### src/rtl/instr_mem_loader.sv
// Boot-time programming controller: turns a length-prefixed little-endian byte stream
// into sequential 32-bit instruction-memory writes while holding the core in reset.
module instr_mem_loader #(
    parameter int MEM_SIZE_WORDS = 1024,
    parameter int TIMEOUT_CYCLES = 1000000
) (
    input  logic        clk_i,
    input  logic        arstn_i,
    input  logic        prog_req_i,
    input  logic        rx_valid_i,
    input  logic [7:0]  rx_data_i,
    output logic        mem_we_o,
    output logic [31:0] mem_addr_o,
    output logic [31:0] mem_wdata_o,
    output logic        core_hold_o,
    output logic        busy_o,
    output logic        done_o,
    output logic        err_o
);
    localparam int IDXW = $clog2(MEM_SIZE_WORDS) + 1;
    localparam int CNTW = (TIMEOUT_CYCLES > 1) ? $clog2(TIMEOUT_CYCLES) : 1;
    localparam logic [CNTW-1:0] IDLE_LAST = CNTW'(TIMEOUT_CYCLES - 1);
    localparam logic [31:0] MEM_WORDS = 32'(MEM_SIZE_WORDS);

    typedef enum logic [2:0] {
        S_IDLE, S_LEN, S_LOAD, S_WRITE, S_DONE, S_ERR
    } state_t;

    state_t          r_state;
    logic [IDXW-1:0] r_len;
    logic [1:0]      r_byte_cnt;
    logic [23:0]     r_asm;
    logic [IDXW-1:0] r_word_idx;
    logic [CNTW-1:0] r_idle_cnt;
    logic            r_mem_we;
    logic [31:0]     r_mem_addr;
    logic [31:0]     r_mem_wdata;
    logic            r_hold;
    logic            r_busy;
    logic            r_done;
    logic            r_err;

    logic [31:0]     w_word;
    logic [IDXW-1:0] w_idx_next;
    logic            w_last_word;
    logic            w_timeout;

    // The same three-byte assembler serves both the length header and payload words.
    assign w_word      = {rx_data_i, r_asm};
    assign w_idx_next  = r_word_idx + IDXW'(1);
    assign w_last_word = (w_idx_next == r_len);
    assign w_timeout   = (TIMEOUT_CYCLES != 0) && (r_idle_cnt == IDLE_LAST);

    always_ff @(posedge clk_i or negedge arstn_i) begin
        if (!arstn_i) begin
            r_state     <= S_IDLE;
            r_len       <= '0;
            r_byte_cnt  <= '0;
            r_asm       <= '0;
            r_word_idx  <= '0;
            r_idle_cnt  <= '0;
            r_mem_we    <= 1'b0;
            r_mem_addr  <= '0;
            r_mem_wdata <= '0;
            r_hold      <= 1'b0;
            r_busy      <= 1'b0;
            r_done      <= 1'b0;
            r_err       <= 1'b0;
        end else begin
            r_mem_we <= 1'b0;
            r_done   <= 1'b0;
            if (prog_req_i) begin
                // A request always (re)opens a session; any byte this cycle is dropped.
                r_state    <= S_LEN;
                r_byte_cnt <= '0;
                r_word_idx <= '0;
                r_idle_cnt <= '0;
                r_err      <= 1'b0;
                r_hold     <= 1'b1;
                r_busy     <= 1'b1;
            end else begin
                case (r_state)
                    S_LEN, S_LOAD: begin
                        if (rx_valid_i) begin
                            r_idle_cnt <= '0;
                            r_byte_cnt <= r_byte_cnt + 2'd1;
                            case (r_byte_cnt)
                                2'd0:    r_asm[7:0]   <= rx_data_i;
                                2'd1:    r_asm[15:8]  <= rx_data_i;
                                2'd2:    r_asm[23:16] <= rx_data_i;
                                default: ;
                            endcase
                            if (r_byte_cnt == 2'd3) begin
                                if (r_state == S_LEN) begin
                                    r_len <= w_word[IDXW-1:0];
                                    if (w_word == '0) begin
                                        r_state <= S_DONE;
                                        r_done  <= 1'b1;
                                    end else if (w_word > MEM_WORDS) begin
                                        r_state <= S_ERR;
                                        r_err   <= 1'b1;
                                        r_busy  <= 1'b0;
                                    end else begin
                                        r_state <= S_LOAD;
                                    end
                                end else begin
                                    r_state     <= S_WRITE;
                                    r_mem_we    <= 1'b1;
                                    r_mem_wdata <= w_word;
                                    r_mem_addr  <= 32'({r_word_idx, 2'b00});
                                end
                            end
                        end else if (w_timeout) begin
                            r_state <= S_ERR;
                            r_err   <= 1'b1;
                            r_busy  <= 1'b0;
                        end else if (TIMEOUT_CYCLES != 0) begin
                            r_idle_cnt <= r_idle_cnt + CNTW'(1);
                        end
                    end
                    S_WRITE: begin
                        r_word_idx <= w_idx_next;
                        // A byte landing here is the first byte of the following word.
                        if (rx_valid_i) begin
                            r_asm[7:0] <= rx_data_i;
                            r_byte_cnt <= 2'd1;
                            r_idle_cnt <= '0;
                        end
                        if (w_last_word) begin
                            r_state <= S_DONE;
                            r_done  <= 1'b1;
                        end else begin
                            r_state <= S_LOAD;
                        end
                    end
                    S_DONE: begin
                        r_state <= S_IDLE;
                        r_hold  <= 1'b0;
                        r_busy  <= 1'b0;
                    end
                    S_IDLE, S_ERR: ;
                    default: r_state <= S_IDLE;
                endcase
            end
        end
    end

    assign mem_we_o    = r_mem_we;
    assign mem_addr_o  = r_mem_addr;
    assign mem_wdata_o = r_mem_wdata;
    assign core_hold_o = r_hold;
    assign busy_o      = r_busy;
    assign done_o      = r_done;
    assign err_o       = r_err;
endmodule

### config.mk
export PLATFORM = ihp-sg13g2
export DESIGN_NAME = instr_mem_loader
export DESIGN_NICKNAME = d
export VERILOG_FILES = /design/src/rtl/instr_mem_loader.sv
export SDC_FILE = /design/constraint.sdc
export NUM_CORES = 1
export LEC_CHECK = 0
export BUFFER_PORTS_ARGS = -buffer_cell sg13g2_buf_2
export CAP_MARGIN = 20
export CORE_AREA = 18 18 224 227
export DETAILED_ROUTE_END_ITERATION = 8
export DIE_AREA = 0 0 242 245
export PLACE_DENSITY = 0.47
export RECOVER_POWER = 100
export REMOVE_ABC_BUFFERS = 1
export SYNTH_ARGS = -nofsm -noshare
export SYNTH_HDL_FRONTEND = slang
export SYNTH_SLANG_ARGS = --single-unit
### constraint.sdc
create_clock -name clk_i -period 2.4 [get_ports clk_i]
set_input_delay 0.12 -clock clk_i [delete_from_list [all_inputs] [get_ports clk_i]]
set_output_delay 0.12 -clock clk_i [all_outputs]
set_load 0.1 [all_outputs]
Word-level counts from Yosys, hierarchy flattened
Cells that the tools add are included.
- register bits after elaboration: 119
- bits in latches: 0
- memory bits (writable): 0
- bits in read-only memories: 0
- output and inout port bits: 69
- memories: 0
- add/subtract/negate cells: 3
- multipliers: 0
- div/mod/pow operators: 0
- order comparisons: 1
- equality and inequality tests: 26
- shift-type cells: 0
- mux-type cells: 54
- bitwise gates (word level): 2
- reduce and logical (&&, ||, !) cells: 22
- operators with widths (operator ; number):
    20-bit two-way mux ; 4
    20-bit case mux with 2 select lines ; 1
    32-bit by 11-bit > comparator with 1-bit output (second input constant) ; 1
    32-bit logical NOT ; 1
    1-bit two-way mux ; 28
    3-bit two-way mux ; 8
    8-bit two-way mux ; 3
    4-bit != test (second input constant) ; 6
    11-bit two-way mux ; 2
    20-bit by 1-bit adder with 20-bit output (second input constant) ; 1
    20-bit == test (second input constant) ; 1
    8-bit case mux with 2 select lines ; 1
    5-bit AND reduction ; 3
    6-bit AND reduction ; 2
    11-bit by 1-bit adder with 11-bit output (second input constant) ; 1
    11-bit == test ; 1
    3-bit by 2-bit != test with 1-bit output (second input constant) ; 3
    3-bit != test (second input constant) ; 3
    3-bit case mux with 3 select lines ; 1
    3-bit AND reduction ; 3
    3-bit nonzero test ; 3
    4-bit AND reduction ; 2
    2-bit nonzero test ; 4
    3-bit by 2-bit == test with 1-bit output (second input constant) ; 2
    other kinds (14) ; 23

Longest topological paths before layout
Gate-level depths: netlist of the first run.
- depth in word-level cells: 8
- depth in mapped cells: 9
- mapped depth without buffers: 7

Least setup slack after synthesis of the first run
No wires, ideal clock.
- path kind: reg-to-reg
- from: reg r_word_idx[4]
- to: reg r_state[1]
- library setup time: 0.124 ns
- data arrival time: 1.226 ns
- setup slack: 1.051 ns
- cell stages (with the launch flop): 10
- buffers on the path: 2
- clock period less this slack: 1.349 ns
- path through: dfrbpq_1 > buf_2 > nand3_1 > buf_8 > nor3_1 > mux2_1 > a21o_1 > or4_1 > a221oi_1 > nor2_1
- longest elaborated chain between the ends: 5
- ends and longest elaborated chain (what ; RTL line ; RTL):
    start: declaration ; 33 ; logic [IDXW-1:0] r_word_idx;
    start signal: assignment ; 122 ; r_word_idx <= w_idx_next;
    11-bit by 1-bit adder with 11-bit output ; 50 ; assign w_idx_next = r_word_idx + IDXW'(1);
    11-bit == test ; 51 ; assign w_last_word = (w_idx_next == r_len);
    3-bit two-way mux ; 129 ; if (w_last_word) begin
    3-bit case mux with 3 select lines ; 82 ; case (r_state)
    3-bit two-way mux ; 72 ; if (prog_req_i) begin
    end signal: assignment ; 74 ; r_state <= S_LEN;
    end signal: assignment ; 130 ; r_state <= S_DONE;
    end signal: assignment ; 133 ; r_state <= S_LOAD;
    end: declaration ; 29 ; state_t r_state;
Every way passes these cells.
A chain may end at the register's enable or synchronous reset.

Final worst setup path of the first run
- from: reg r_state[0]
- to: reg r_mem_wdata[18], in the netlist mem_wdata_o[18]
- longest elaborated chain between the ends: 3
- ends and longest elaborated chain (what ; RTL line ; RTL):
    start signal: assignment ; 56 ; r_state <= S_IDLE;
    start signal: assignment ; 74 ;
    start signal: assignment ; 97 ; r_state <= S_DONE;
    3-bit by 1-bit == test with 1-bit output or 3-bit by 2-bit == test with 1-bit output (tied branches) ; 82, 94 ;
    2-bit OR reduction or 1-bit inverter (tied branches) ; n/a ;
    5-bit AND reduction (no line) (*) ; n/a ;
    end signal: assignment ; 109 ; r_mem_wdata <= w_word;
    end: declaration ; 37 ; logic [31:0] r_mem_wdata;
Mark *: on every way between the ends. The rest lies on a longest branch, timed or not.

==> flow_summary.yaml, run 1 <==
hold_path:
  worstHoldStart: "rx_valid_i"
  hold_path_class: "primary input to flop"
final_layout:
  nets: 637
  area_growth_pct: 18.2
  drive_above_1_share_pct: 10.6
  antennaDiodeCount: 0
  final_util_pct: 28.9
die:
  die-area_mm2: 0.0593
  rows: 55
  start_util_pct: 24.4
  pin_count: 81
  die_y_um: 245
  die_w_um: 242
  tap_cells: 0
  core_area_mm2: 0.0427
timing:
  slew_headroom_pct: 76.3
  hold_violations: 0
  tns_ns: 0
  rsz0062_at_grt: "false"
  fin_crit_sh_pct: 80.8
  skew_ns: 0.0131
  finalSetupViolations: 0
  max_freq_mhz: 516
  finalMaxSlewViolations: 0
  drv_fanout: 1
  finalCriticalPeriod_ns: 1.94
  worstMarginPinSlew_ns: 0.595
cts:
  clockRootBuffer: "buf_8"
  cts_inserted_buffers: 49
  htree_levels: 5
  path_clk_slew_ns: 0.02
  max-clock-path-buffers: 3
  cts_tree: "built"
  clock_sinks: 119
  clkLatencyLatePin_ns: 0.37
yosys:
  syn-cell-area_mm2: 0.0104
  netlist.area_leader.share_pct: 55.9
  synth.area.top_cells: "dfrbpq_1 56%, mux2_1 14%, nor2_1 3.1%"
  yosys.area_share.simple_pct: 14.9
  synth.distinct_cells: 38
  ys_seq_elements: 119
  synth_warnings: 1
  synth-xor-area-share_pct: 4.45
  synth_comb_area_leader: "simple AND/OR/NAND/NOR gates"
  synth.largest_area_cell: "dfrbpq_1"
  synthMuxAreaShare_pct: 14.1
  syn_inst: 505
  synth_compound_area_share_pct: 4.10
  synthFlopType: "dfrbpq_1"
  ys_seq_area_share_pct: 55.9
  avgSynthCellArea_um2: 20.7
setup_path:
  required_ns: 2.65
  endpoint_kind: "flop"
  start_kind: "flop"
  critPathLaunch: "r_state[0]"
  crit_path_max_fanout: 8
  path_class: "flop to flop"
  reg2reg_from: "r_state[0]"
  worstPathArrival_ns: 2.19
routing:
  dr.pass1.iters: 4
  wl_um: 19000
  drt_first_iter_violations: 235
  ant_nets: 0
  post-route-drc-count: 0
  viasPerCell: 6.08
  route.metal3.wl_um: 9000
  vias: 3842
  dr_wl_metal4_um: 161
  top_layer_used: "Metal4"
  wl_per_cell_um: 30.0
  wl_metal2_um: 9810
power:
  power_switching_share_pct: 18.3
  p_int_uw: 5180
  powerDensity_mw_per_mm2: 514
  ir_drop_mv: 8.26
  pwr-share-comb_pct: 7.1
  clockPowerShare_pct: 43.3
  leakage_uw: 1.97
  seqPwrFrac_pct: 49.7
  netSwitchingPower_uw: 1160
global_routing:
  grt_pass1_vias: 4172
  antenna_found_initial: 0
  grt_overflow_total: 0
  grt_start_max_net_pins: 17
  grt_usage_pct: 4.32
  grt_pass1_wl_um: 29200
placed_design:
  numPortBuffers: 59
  place_hpwl_um: 14500
  gp_congestion: 0.512
outcome:
  violations: "max-fanout violations"
  status: "finished with violations"
run:
  cap_violations: 0
==> path summary, 6_finish.rpt <==
check / endpoint / slack (ns) / cells after the start
min: r_state[0] / 0.12 / 4
max reg2reg: mem_wdata_o[18] / 0.46 / 7
max in group asynchronous: r_len[9] / 1.32 / 5
max: mem_wdata_o[18] / 0.46 / 7
min reg2reg: r_idle_cnt[17] / 0.28 / 2
min in group asynchronous: r_idle_cnt[19] / 0.39 / 2
==> cells by family (layout without fill, tap and decap cells) <==
kind of cell	Yosys count	after routing
simple gates	168	168
flops	119	119
mux	81	81
buf+inv	64	171
compound gates	40	40
xor+xnor	32	32
other cells	1	21
==> per-layer routing <==
layer / vias to the layer above / global-route usage, %
Metal2: 1755 / 10.2
Metal4: 0 / 0
Metal5: - / 0
Metal3: 41 / 7.35
Metal1: 2046 / -
==> sequential cells by signal, indices dropped and copies added, names as in the netlist <==
register / flops
err_o: 1
r_len: 11
done_o: 1
busy_o: 1
r_idle_cnt: 20
mem_we_o: 1
r_word_idx: 11
r_asm: 24
mem_wdata_o: 32
r_state: 3
core_hold_o: 1
r_byte_cnt: 2
mem_addr_o: 11
==> power groups by stage <==
stage          clock network, uW  logic (uW)  registers, uW
3_3_place_gp                   0         436           3180
3_5_place_dp                   0         442           3180
4_1_cts                     2780         452           3160
6_report                    2740         448           3150
5_1_grt                     2890         480           3180
2_1_floorplan                  0         302           3150
==> cells in the mapped netlist (all sizes together) (2+ instances only) <==
library cell / count
buf: 51
mux2: 81
xor2: 21
xnor2: 11
nor3: 17
nor2: 45
inv: 12
nand3: 18
or3: 3
dfrbpq: 119
nand2b: 11
nand4: 11
nand3b: 4
a21oi: 12
a221oi: 4
a21o: 8
a22oi: 2
and4: 4
and2: 6
o21ai: 14
or2: 7
nor2b: 7
nand2: 22
nor4: 9
or4: 3
==> placed cells by master (no fill, tap or decap), types with 11 or more instances in the layout <==
master and count:
nand3_1 18, xnor2_1 11, buf_8 33, nand4_1 11
o21ai_1 14, buf_16 16, mux2_1 80, nor3_1 16
nand2_1 22, nand2b_1 11, buf_2 12, dfrbpq_1 119
inv_1 20, xor2_1 21, a21oi_1 11, nor2_1 45
tielo 21, buf_1 79
==> final cells by class <==
| class | count | area [um^2] |
|---|---|---|
| clock inverters | 9 | 49.0 |
| fillers | 2811 | 30400 |
| repair buffers | 101 | 846 |
| multi-input cells | 321 | 3880 |
| clock buffers | 49 | 1500 |
| inverters | 12 | 67.1 |
| tie cells | 21 | 152 |
| flip-flops and latches | 119 | 5830 |
==> metrics by stage <==
stage / power, uW / cell area [um^2] / hold WS (ns) / std cells / setup slack [ns]
floorplan: 3460 / 9970 / 0.173 / 473 / 0.229
global placement: 3610 / 10700 / 0.277 / 564 / 0.704
CTS: 6400 / 12500 / 0.102 / 632 / 0.674
detailed placement: 3620 / 10700 / 0.281 / 564 / 0.658
finish: 6340 / 12300 / 0.116 / 632 / 0.460
global route: 6550 / 12300 / 0.130 / 632 / 0.284
==> what timing repair did <==
action	CTS	global route
setup buffers	0	0
gates resized for setup	0	0
endpoints found under the hold margin	33	0
hold buffers	10	0
==> worst max-delay path: stages, from the launching register on <==
cell and delay, ns:
dfrbpq_1 0.26, xor2_1 0.17, nand2_1 0.12, or2_1 0.17, nor3_1 0.36, buf_1 0.29
buf_1 0.25, mux2_1 0.20
No activity file was read; power rests on OpenSTA's default activity.
==> inputs of run 2 (changes only) <==
Clock period 2.4 ns to 1.9 ns, I/O delays scaled along.
==> run 2 against run 1 <==
- non-clock buffer count is 6 higher
- setup slack got worse by 0.30 ns
- flip-flop and latch count did not move
- power increased by 27%
- largest cell class unchanged
- the run still ends with max-fanout violations unresolved
- register-to-register slack worse by 0.30 ns
==> flow_summary.yaml, run 2 (same netlist as run 1, synthesis figures left out) <==
setup_path:
  required_ns: 2.15
  path_class: "flop to flop"
  worstPathArrival_ns: 1.99
  endpoint_kind: "flop"
  rrSetupSlack_ns: 0.16
  start_kind: "flop"
  rr_worst_depth: 8
  crit_path_max_fanout: 8
  reg2reg_from: "r_word_idx[0]"
  timing.rr.end: "r_state[1]"
power:
  leakage_uw: 1.97
  ir_drop_mv: 6.02
  power.total_uw: 8030
  powerDensity_mw_per_mm2: 649
routing:
  wl_per_cell_um: 29.8
  wl_metal2_um: 9880
  dr_wl_metal4_um: 176
  route.metal3.wl_um: 8970
  wl_um: 19000
  ant_nets: 0
  viasPerCell: 6.00
  dr.pass1.iters: 4
  drt_first_iter_violations: 129
  vias: 3827
  post-route-drc-count: 0
cts:
  clock_sinks: 119
  cts_tree: "built"
  cts_hold_repair.buffers: 9
  max-clock-path-buffers: 3
  cts-resized-gates: 0
  cts_setup_buffers: 0
  htree_levels: 5
  clkLatencyLatePin_ns: 0.37
  path_clk_slew_ns: 0.02
  clockRootBuffer: "buf_8"
  cts_inserted_buffers: 49
placed_design:
  numPortBuffers: 59
  dp_slack_ns: 0.212
  place_hpwl_um: 14500
  gp_congestion: 0.512
  dp.cells: 571
timing:
  fin_crit_sh_pct: 91.6
  finalCriticalPeriod_ns: 1.74
  drv_fanout: 1
  finalSetupViolations: 0
  finalMaxSlewViolations: 0
  hold_violations: 0
  tns_ns: 0
  slew_headroom_pct: 81.3
  finalWorstSetupSlack_ns: 0.160
  skew_ns: 0.00757
  rsz0062_at_grt: "false"
  worstMarginPinSlew_ns: 0.468
  max_freq_mhz: 575
outcome:
  status: "finished with violations"
  violations: "max-fanout violations"
die:
  tap_cells: 0
  die_w_um: 242
  pin_count: 81
  die_y_um: 245
  die-area_mm2: 0.0593
  start_util_pct: 24.4
  core_area_mm2: 0.0427
  rows: 55
final_layout:
  antennaDiodeCount: 0
  area_growth_pct: 18.5
  nets: 643
  drive_above_1_share_pct: 10.3
  largest_reg_flops: 32
  final_util_pct: 29.0
  layout_commonest_cell: "dfrbpq_1"
  layout_common_cells: "119 x dfrbpq_1, 88 x buf_1, 80 x mux2_1, 45 x nor2_1, 33 x buf_8"
  final_cells: 638
hold_path:
  worstHoldStart: "prog_req_i"
  min_to: "r_byte_cnt[1]"
  holdPathStages: 4
  hold_path_class: "primary input to flop"
global_routing:
  grt_overflow_total: 0
  antenna_found_initial: 0
  grt_start_max_net_pins: 17
  grt_usage_pct: 4.39
  grt_pass1_vias: 4230
  grt_pass1_wl_um: 29800
run:
  cap_violations: 0
-- run 2: changes by cell type in the layout (fill, tap and decap cells not counted) --
| cell | change |
|---|---|
| buf_1 | +9 |
| buf_2 | -2 |
| dlygate4sd3_1 | -1 |
| nor3_1 | -2 |
| nor3_2 | +2 |
| nor4_1 | +1 |
| nor4_2 | -1 |
-- run 2: area by class of cell --
cell class	count	area (um^2)
Clock buffer	49	1500
Tie cell	21	152
Inverter	12	67.1
Clock inverter	9	49.0
Fill cell	2828	30300
Multi-Input combinational cell	321	3890
Timing Repair Buffer	107	876
Sequential cell	119	5830
-- run 2: power breakdown --
part / switching (uW) / internal, uW
clock: 979 / 2500
combinational: 318 / 253
sequential: 192 / 3780
-- run 2: worst max-delay path by stage --
stage,end,depth (start not counted),start
3_3_place_gp,r_state[1],8,r_word_idx[0]
5_1_grt,done_o,8,r_word_idx[0]
2_1_floorplan,mem_addr_o[2],5,r_state[0]
4_1_cts,r_state[1],8,r_word_idx[0]
3_5_place_dp,r_state[1],8,r_word_idx[0]
6_report,r_state[1],8,r_word_idx[0]
-- run 2: critical path, cell delays in order (launching register included) --
cell	delay [ns]
dfrbpq_1	0.27
nand3_1	0.30
buf_1	0.19
and2_1	0.11
nor4_1	0.20
a221oi_1	0.09
or4_1	0.23
a221oi_1	0.18
nor2_1	0.05
-- run 2: stage by stage --
step                hold slack [ns]  instance area (um^2)
detailed placement            0.276                 10800
finish                       0.0233                 12400
floorplan                     0.148                  9970
global placement              0.277                 10800
global route                 0.0349                 12400
CTS                          0.0175                 12500
-- run 2: layer usage --
metal   global-route usage, %  share of wire [%]  vias up
Metal4                      0               0.93        0
Metal3                   7.42                 47       36
Metal2                   10.4                 52     1732
Metal5                      0                  0        -
Metal1                      -                  -     2059
